==> src/rtl/sm_bot_pkg.sv <==
// Shared types and constants for the line-sensor ADC reader.
// Latency: none, declarations and pure helper functions only.
// Backpressure: none.
package sm_bot_pkg;

    // Frame sequencer states.
    typedef enum logic [2:0] {
        IDLE,
        CS_SETUP,
        SHIFT,
        CS_HOLD,
        GAP
    } adc_state_t;

    // ADC input channel wired to each line sensor.
    localparam logic [1:0] CH_LEFT   = 2'd0;
    localparam logic [1:0] CH_CENTRE = 2'd1;
    localparam logic [1:0] CH_RIGHT  = 2'd2;

    // Full-scale reference of the ADC in millivolts.
    localparam int ADC_VREF_MV = 3300;

    // One frame is 16 SCK periods; the first 4 carry no conversion data.
    localparam int FRAME_BITS     = 16;
    localparam int FIRST_DATA_BIT = 4;

    // Round-robin over the three sensor channels.
    function automatic logic [1:0] next_ch(input logic [1:0] ch);
        return (ch == CH_RIGHT) ? CH_LEFT : ch + 2'd1;
    endfunction

    // Address bit presented on DIN for bit slot k: ADD2..ADD0 in slots 2..4.
    function automatic logic addr_bit(input logic [3:0] k, input logic [1:0] ch);
        logic [2:0] addr;
        logic       b;
        addr = {1'b0, ch};
        b    = 1'b0;
        case (k)
            4'd2:    b = addr[2];
            4'd3:    b = addr[1];
            4'd4:    b = addr[0];
            default: b = 1'b0;
        endcase
        return b;
    endfunction

    // Raw 12-bit code to millivolts, truncating; full scale maps to 3299.
    function automatic logic [11:0] scale_mv(input logic [11:0] code);
        logic [23:0] prod;
        prod = {12'd0, code} * 24'(ADC_VREF_MV);
        return prod[23:12];
    endfunction

endpackage

==> src/rtl/adc_clk_div.sv <==
// Free-running SCK half-period tick generator: one-clock tick every CLK_DIV clocks.
// Latency: first tick CLK_DIV clocks after reset release.
// Backpressure: none, the tick cadence is fixed.
module adc_clk_div #(
    parameter int CLK_DIV = 25
) (
    input  logic clk,
    input  logic rst_n,
    output logic tick
);

    localparam int            CW   = (CLK_DIV > 1) ? $clog2(CLK_DIV) : 1;
    localparam logic [CW-1:0] LAST = CW'(CLK_DIV - 1);

    logic [CW-1:0] cnt;

    // Count 0..CLK_DIV-1 and wrap; the wrap clock is the tick.
    always_ff @(posedge clk or negedge rst_n) begin
        if (!rst_n) begin
            cnt <= '0;
        end else if (cnt == LAST) begin
            cnt <= '0;
        end else begin
            cnt <= cnt + CW'(1);
        end
    end

    assign tick = (cnt == LAST);

endmodule

==> src/rtl/adc_line_sensor_reader.sv <==
// Scans ADC ch0..ch2 over SPI round-robin into in0..in2; data_valid marks a complete scan.
// Latency: result written one clock after the last SCK rising edge of a frame.
// Backpressure: none; build option ADC_MV_SCALE_EN stores millivolts instead of raw codes.
module adc_line_sensor_reader
    import sm_bot_pkg::*;
#(
    parameter int CLK_DIV   = 25,
    parameter int FRAME_GAP = 2
) (
    input  logic        clk_50M,
    input  logic        reset_n,
    input  logic        adc_dout,
    output logic        adc_cs_n,
    output logic        adc_sck,
    output logic        adc_din,
    output logic [11:0] in0,
    output logic [11:0] in1,
    output logic [11:0] in2,
    output logic        data_valid
);

    localparam int            GW       = (FRAME_GAP > 1) ? $clog2(FRAME_GAP) : 1;
    localparam logic [GW-1:0] GAP_LAST = GW'(FRAME_GAP - 1);

    adc_state_t    state;
    logic          tick;
    logic [3:0]    bit_idx;
    logic [GW-1:0] gap_cnt;
    logic [11:0]   shreg;
    logic          wr_pend;
    logic [1:0]    ptr;       // channel whose conversion arrives in the current frame
    logic [1:0]    addr_ch;   // channel requested during the current frame
    logic          got0;
    logic          got1;
    logic [11:0]   result;

    adc_clk_div #(.CLK_DIV(CLK_DIV)) u_clk_div (
        .clk   (clk_50M),
        .rst_n (reset_n),
        .tick  (tick)
    );

    // The ADC returns the channel requested one frame earlier.
    assign addr_ch = next_ch(ptr);

`ifdef ADC_MV_SCALE_EN
    assign result = scale_mv(shreg);
`else
    assign result = shreg;
`endif

    // Frame sequencer: every tick moves CS/SCK/DIN by one half-period.
    always_ff @(posedge clk_50M or negedge reset_n) begin
        if (!reset_n) begin
            state    <= IDLE;
            adc_cs_n <= 1'b1;
            adc_sck  <= 1'b1;
            adc_din  <= 1'b0;
            bit_idx  <= '0;
            gap_cnt  <= '0;
            shreg    <= '0;
            wr_pend  <= 1'b0;
        end else begin
            wr_pend <= 1'b0;
            if (tick) begin
                case (state)
                    IDLE: begin
                        state    <= CS_SETUP;
                        adc_cs_n <= 1'b0;
                    end
                    CS_SETUP: begin
                        // First falling edge opens bit slot 0, which carries no address.
                        state   <= SHIFT;
                        adc_sck <= 1'b0;
                        adc_din <= 1'b0;
                        bit_idx <= '0;
                    end
                    SHIFT: begin
                        adc_sck <= ~adc_sck;
                        if (adc_sck) begin
                            adc_din <= addr_bit(bit_idx, addr_ch);
                        end else begin
                            if (bit_idx >= 4'(FIRST_DATA_BIT)) begin
                                shreg <= {shreg[10:0], adc_dout};
                            end
                            if (bit_idx == 4'(FRAME_BITS - 1)) begin
                                state   <= CS_HOLD;
                                wr_pend <= 1'b1;
                            end else begin
                                bit_idx <= bit_idx + 4'd1;
                            end
                        end
                    end
                    CS_HOLD: begin
                        state    <= GAP;
                        adc_cs_n <= 1'b1;
                        gap_cnt  <= '0;
                    end
                    GAP: begin
                        if (gap_cnt == GAP_LAST) begin
                            state    <= CS_SETUP;
                            adc_cs_n <= 1'b0;
                        end else begin
                            gap_cnt <= gap_cnt + GW'(1);
                        end
                    end
                    default: begin
                        state <= IDLE;
                    end
                endcase
            end
        end
    end

    // Commit a finished word to its sensor register and flag completed scans.
    always_ff @(posedge clk_50M or negedge reset_n) begin
        if (!reset_n) begin
            in0        <= '0;
            in1        <= '0;
            in2        <= '0;
            data_valid <= 1'b0;
            ptr        <= CH_LEFT;
            got0       <= 1'b0;
            got1       <= 1'b0;
        end else begin
            data_valid <= 1'b0;
            if (wr_pend) begin
                case (ptr)
                    CH_LEFT: begin
                        in0  <= result;
                        got0 <= 1'b1;
                    end
                    CH_CENTRE: begin
                        in1  <= result;
                        got1 <= 1'b1;
                    end
                    CH_RIGHT: begin
                        in2 <= result;
                        if (got0 && got1) begin
                            data_valid <= 1'b1;
                            got0       <= 1'b0;
                            got1       <= 1'b0;
                        end
                    end
                    default: begin
                    end
                endcase
                ptr <= next_ch(ptr);
            end
        end
    end

endmodule

==> config.mk <==
export PLATFORM = ihp-sg13g2
export DESIGN_NAME = adc_line_sensor_reader
export DESIGN_NICKNAME = d
export VERILOG_FILES = /design/src/rtl/sm_bot_pkg.sv /design/src/rtl/adc_clk_div.sv /design/src/rtl/adc_line_sensor_reader.sv
export SDC_FILE = /design/constraint.sdc
export NUM_CORES = 1
export LEC_CHECK = 0
export ABC_AREA = 1
export BUFFER_PORTS_ARGS = -buffer_cell sg13g2_buf_2
export CORE_UTILIZATION = 45
export DETAILED_ROUTE_END_ITERATION = 8
export GPL_TIMING_DRIVEN = 0
export PLACE_DENSITY = 0.64
export REMOVE_ABC_BUFFERS = 1
export SETUP_SLACK_MARGIN = 0.5
export SYNTH_ARGS = -nofsm -noshare
export SYNTH_HDL_FRONTEND = slang
export SYNTH_HIERARCHICAL = 1
export SYNTH_SLANG_ARGS = --single-unit
==> constraint.sdc <==
create_clock -name clk_50M -period 2.3 [get_ports clk_50M]
set_input_delay 0.46 -clock clk_50M [delete_from_list [all_inputs] [get_ports clk_50M]]
set_output_delay 0.46 -clock clk_50M [all_outputs]
set_load 0.03 [all_outputs]
==> metrics.cfg, run 1 <==
[finish]
final_common_cell = nand2_1
final_cell_mix = nand2_1 (75), dfrbpq_1 (70), o21ai_1 (56), inv_1 (43), buf_2 (42)
insertedDiodeCount = 0
syn_to_final_growth_pct = 17.8
instances_no_fill = 386
drive_gt1_share_pct = 18.7
fin_nets = 381
fillers = 663

[yosys]
syn_area_mm2 = 0.00528
syn_avg_cell_area_um2 = 17.7
ys_types = 19
synthFlopType = dfrbpq_1
synth_cells = 299
synth_top_cell_by_area = dfrbpq_1
yosys-top-cells-area = dfrbpq_1 (65%), nand2_1 (10%), o21ai_1 (9.6%)
ys_seq_area_share_pct = 64.9
ys_ff_latch = 70
yosysTopAreaCellShare_pct = 64.9
ys_warn_count = 4

[detailed_routing]
drc_errors = 0
drtIter0Drc = 169
routed_wl_um = 9060
wire_per_inst_um = 23.5
vias_per_cell = 5.82
vias = 2245
first_pass_iters = 4
metal4_wirelength_um = 165
metal2_length_um = 4800
wl_metal3_um = 4090
ant_nets = 0

[clock_network]
clock_latency_ns = 0.33
postCtsHoldBufs = 0
root_buffer = buf_4
clkTransAtPathRegs_ns = 0.03
ctsResizeCount = 0
cts_sinks = 70
cts_buffer_depth = 2
cts_buffers = 17
cts_tree = built
cts_max_level = 4
postCtsSetupBuffers = 0

[timing]
skew_ns = 0.00550
worst_pin_slew_ns = 0.266
period_share_pct = 57.3
max_clock_freq_mhz = 759
hold_violations = 0
setup_tns_ns = 0
rsz0062_at_grt = false
period_needed_ns = 1.32
drv_fanout = 1
finalSetupViolations = 0
slew_viol_final = 0
slew_headroom_pct = 89.4

[setup_path]
crit_path_start_kind = flop
slowest_stage = dfrbpq_1
crit_type = reg -> reg
cp_slowest_stage_delay_ns = 0.21
required_ns = 2.50
critPathArrivalTime_ns = 1.51
crit_fanout = 8
path_buf_inv = 3
crit_chain = nor2_2 -> nand2_2 -> nor2_2 -> inv_1 -> nor3_2 -> nand2_2 -> buf_1 -> buf_1 -> o21ai_1
critPathTopFamily = simple AND/OR/NAND/NOR gates
worst-r2r-setup-slack_ns = 0.98
endpoint_kind = flop

[floorplan]
start_util_pct = 46.2
die_area_mm2 = 0.0205
rows = 28
coreArea_mm2 = 0.0114
pin_count = 43
die_x_um = 143
die_y_um = 143
tapCellCount = 0

[flow_run]
maxCapViolations = 0

[global_route]
grt.overflow.total = 0
grt_max_degree = 17
grt_pass1_vias = 2370
grt_use_total_pct = 6.48
grt_pass1_wl_um = 14500
antenna_found_initial = 0

[power]
leakagePower_nw = 353
vdd_drop_max_v = 0.00349
power_density_mw_per_mm2 = 407

[placed_design]
finalWeightedCongestion = 0.453
dp.cells = 359
dp_hpwl_um = 6560
port_buffers = 42

[status]
outcome = complete, but fails checks
violations = fanout limit

[worst_hold_path]
hold_path_class = reg -> reg

state kept, by name, summed over array words and instances, names as in the netlist:
signal         count
u_clk_div/cnt      5
adc_sck            1
got0               1
adc_cs_n           1
in1               12
ptr                2
state              3
got1               1
wr_pend            1
gap_cnt            1
bit_idx            4
data_valid         1
in0               12
result            12
in2               12
adc_din            1
power by group:
| part | total [W] | internal (W) | switching (W) |
|---|---|---|---|
| clock network | 0.000873 | 0.000537 | 0.000336 |
| registers | 0.00164 | 0.00164 | 0.0000000976 |
| logic | 0.0000221 | 0.00000390 | 0.0000182 |
metal layers:
metal,share of wire [%],track usage [%]
Metal5,0,0
Metal4,1.8,0.0681
Metal3,45,10.2
Metal2,53,16.4
cells in the mapped netlist, drive strengths merged, types with 2 or more instances:
library cell / number
a21oi: 5
and2: 2
buf: 8
dfrbpq: 70
inv: 33
nand2: 81
nand3: 11
nor2: 18
nor2b: 3
nor3: 8
o21ai: 56
xnor2: 2
worst register-to-register path, delay by kind of cell, from the launching register on:
kind                   cells  stage delay [ns]
AO/OA/AOI/OAI              1             0.12
buffers and inverters      3             0.35
flip-flops                 1             0.21
AND/OR/NAND/NOR            5             0.50
cell type report:
class	instances	area (um2)	area share, %
inverters	33	180	2.89
clock inverters	10	54.4	0.875
multi-input cells	188	1600	25.7
flip-flops and latches	70	3430	55.1
clock buffers	17	392	6.30
repair buffers	68	570	9.16
cells by family after synthesis:
logic type             count (synthesis)  share of synthesized area (%)
flip-flops                            70                           64.9
XOR/XNOR                               2                          0.550
buffers and inverters                 41                           4.81
AO/OA/AOI/OAI                         61                           10.5
AND/OR/NAND/NOR                      125                           19.2
path summary, 6_finish.rpt:
check	from	to	cells past startpoint
max	u_clk_div/cnt[0]	result[5]	9
min	in2[10]	in2[10]	2
max reg2reg	u_clk_div/cnt[0]	result[5]	9
min reg2reg	in2[10]	in2[10]	2
max in group asynchronous	reset_n	u_clk_div/cnt[4]	4
min in group asynchronous	reset_n	result[4]	2
metrics by stage:
step	util (%)	worst slack, ns	power [W]	hold WS (ns)	instance area [um2]
after detailed placement	50.5	0.922	0.00168	0.280	5780
after global placement	48.9	0.722	0.00167	0.276	5590
after CTS	54.4	0.960	0.00255	0.291	6220
after global routing	54.4	0.857	0.00261	0.297	6220
final	54.4	0.982	0.00253	0.287	6220
after floorplan	-	1.19	0.00166	0.268	5210
Power figures use the tool's default switching activity.
==> run 2, diff against run 1 <==
==> constraint.sdc (replaced) <==
create_clock -name clk_50M -period 1.26 [get_ports clk_50M]
set_input_delay 0.252 -clock clk_50M [delete_from_list [all_inputs] [get_ports clk_50M]]
set_output_delay 0.252 -clock clk_50M [all_outputs]
set_load 0.03 [all_outputs]
==> run 2 against run 1 <==
Net effect:
- the flow still finishes with violations (fanout limit)
- worst hold slack worse by 0.19 ns
- final area up 39%
- via count up 32%
- first-iteration DRC count up 12%
- clock power up 87%
- critical path type unchanged
==> metrics.cfg, run 2 (synthesis gave the netlist of run 1 again) <==
[power]
vdd_drop_max_v = 0.00500  ; +43%
power_density_mw_per_mm2 = 541  ; +33%
power_frac_seq_pct = 64.1  ; -0.6 points
p_sw_share_pct = 14.8  ; +0.76 points
power_frac_comb_pct = 1.0  ; about the same
cellInternalPower_w = 0.00399  ; +83%
p_clk_share_pct = 34.9  ; +0.4 points
switching_power_w = 0.000690  ; +95%
power.total_w = 0.00468  ; +85%
leakagePower_nw = 276  ; -22%

[floorplan]
rows = 28  ; unchanged
coreArea_mm2 = 0.0114  ; unchanged
pin_count = 43  ; unchanged
die_area_mm2 = 0.0205  ; unchanged
die_x_um = 143  ; unchanged
tapCellCount = 0  ; unchanged
start_util_pct = 46.2  ; unchanged
die_y_um = 143  ; unchanged

[clock_network]
clkTransAtPathRegs_ns = 0.03  ; about the same
clock_latency_ns = 0.34  ; about the same
cts_buffers = 17  ; unchanged
cts_buffer_depth = 2  ; unchanged
root_buffer = buf_4
cts_tree = built
cts_sinks = 70  ; unchanged
cts_max_level = 4  ; unchanged

[timing]
holdWs_ns = 0.101  ; -0.186 ns
period_needed_ns = 1.16  ; -0.158 ns
worst_pin_slew_ns = 0.248  ; -0.0178 ns
drv_fanout = 1  ; unchanged
skew_ns = 0.00590  ; +0.000400 ns
slew_headroom_pct = 90.1  ; +0.71 points
hold_violations = 0  ; unchanged
period_share_pct = 92.0  ; +35 points
finalSetupViolations = 0  ; unchanged
max_clock_freq_mhz = 863  ; +14%
rsz0062_at_grt = true
slew_viol_final = 0  ; unchanged

[placed_design]
dp.cells = 359  ; unchanged
port_buffers = 42  ; unchanged
dp_hpwl_um = 6560  ; unchanged
placed_area_mm2 = 0.00578  ; unchanged
finalWeightedCongestion = 0.453  ; unchanged

[detailed_routing]
wire_per_inst_um = 27.0  ; +15%
vias_per_cell = 5.92  ; +1.9%
first_pass_iters = 4  ; unchanged
vias = 2974  ; +32%
drtIter0Drc = 190  ; +12%
metal4_wirelength_um = 690  ; +320%
drc_errors = 0  ; unchanged
metal2_length_um = 8010  ; +67%
wl_metal3_um = 4860  ; +19%
routed_wl_um = 13600  ; +50%
ant_nets = 0  ; unchanged

[global_route]
grt_max_degree = 17  ; unchanged
grt.overflow.total = 0  ; unchanged
grt_pass1_wl_um = 18100  ; +25%
grt_use_total_pct = 8.05  ; +1.6 points
antenna_found_initial = 0  ; unchanged
grt_pass1_vias = 2770  ; +17%

[finish]
final_cell_mix = buf_1 (101), buf_8 (70), o21ai_1 (56), nand2_1 (48), dfrbpq_2 (46)
final_common_cell = buf_1
drive_gt1_share_pct = 40.6  ; +22 points
insertedDiodeCount = 0  ; unchanged
fillers = 418  ; -37%
multiInputGateArea_mm2 = 0.00174  ; +9.2%
syn_to_final_growth_pct = 63.8
fin_area_mm2 = 0.00865  ; +39%
post-route-util_pct = 75.7  ; +21 points
fin_nets = 497  ; +30%
instances_no_fill = 502  ; +30%
seq_area_mm2 = 0.00351  ; +2.4%

[flow_run]
maxCapViolations = 0  ; unchanged

[status]
outcome = complete, but fails checks
violations = fanout limit

[setup_path]
required_ns = 1.49  ; -1.01 ns
endpoint_kind = flop
crit_type = reg -> reg
crit_path_start_kind = flop
crit_fanout = 2  ; -6
critPathArrivalTime_ns = 1.38  ; -0.13 ns

[worst_hold_path]
hold_path_class = in -> reg

## run 2: critical path, stage by stage (launching register included)
cell and delay [ns]:
dfrbpq_2 0.19, nor2_2 0.08, buf_1 0.08, buf_1 0.07
buf_1 0.07, buf_1 0.06, buf_1 0.06, buf_2 0.07
buf_1 0.06, buf_1 0.07, buf_1 0.07, buf_1 0.07
buf_2 0.07, nor2b_1 0.03
## run 2: worst paths after layout
check / cells past startpoint / slack (ns) / endpoint / from
max: 13 / 0.10 / u_clk_div/cnt[1] / u_clk_div/cnt[0]
min: 3 / 0.10 / result[0] / adc_dout
max reg2reg: 13 / 0.10 / u_clk_div/cnt[1] / u_clk_div/cnt[0]
min reg2reg: 2 / 0.29 / result[6] / result[6]
max in group asynchronous: 4 / 0.50 / in1[1] / reset_n
min in group asynchronous: 2 / 0.25 / result[3] / reset_n
## run 2: through the flow
stage	setup slack [ns]	setup TNS (ns)
6_report	0.101	0
5_1_grt	0.0284	0
4_1_cts	0.196	0
3_5_place_dp	-0.0583	-0.524
3_3_place_gp	-0.110	-7.83
2_1_floorplan	0.154	0
## run 2: timing repair
action,CTS,global route
setup buffers,91,25
hold buffers,0,0
resized for setup,214,51
endpoints found under the setup margin,129,113
hold endpoints to repair,0,0
pin swaps,17,18
## run 2: layout make-up
| type | count | area share [%] |
|---|---|---|
| repair buffers | 184 | 31.8 |
| multi-input cells | 188 | 20.2 |
| clock inverters | 10 | 0.629 |
| clock buffers | 17 | 4.53 |
| flip-flops and latches | 70 | 40.6 |
| inverters | 33 | 2.31 |
## run 2: layer usage
metal	part of all wire [%]	up-vias	GRT usage, %
Metal1	-	1426	-
Metal5	0.096	-	0
Metal4	5.1	2	0.204
Metal2	59	1392	22.3
Metal3	36	154	11.0
## run 2: power groups by stage
stage | Clock, W | Combinational [W] | Sequential (W)
6_report | 0.00163 | 0.0000453 | 0.00300
5_1_grt | 0.00176 | 0.0000493 | 0.00299
4_1_cts | 0.00162 | 0.0000431 | 0.00300
3_5_place_dp | 0 | 0.0000412 | 0.00302
3_3_place_gp | 0 | 0.0000318 | 0.00302
2_1_floorplan | 0 | 0.00000150 | 0.00302
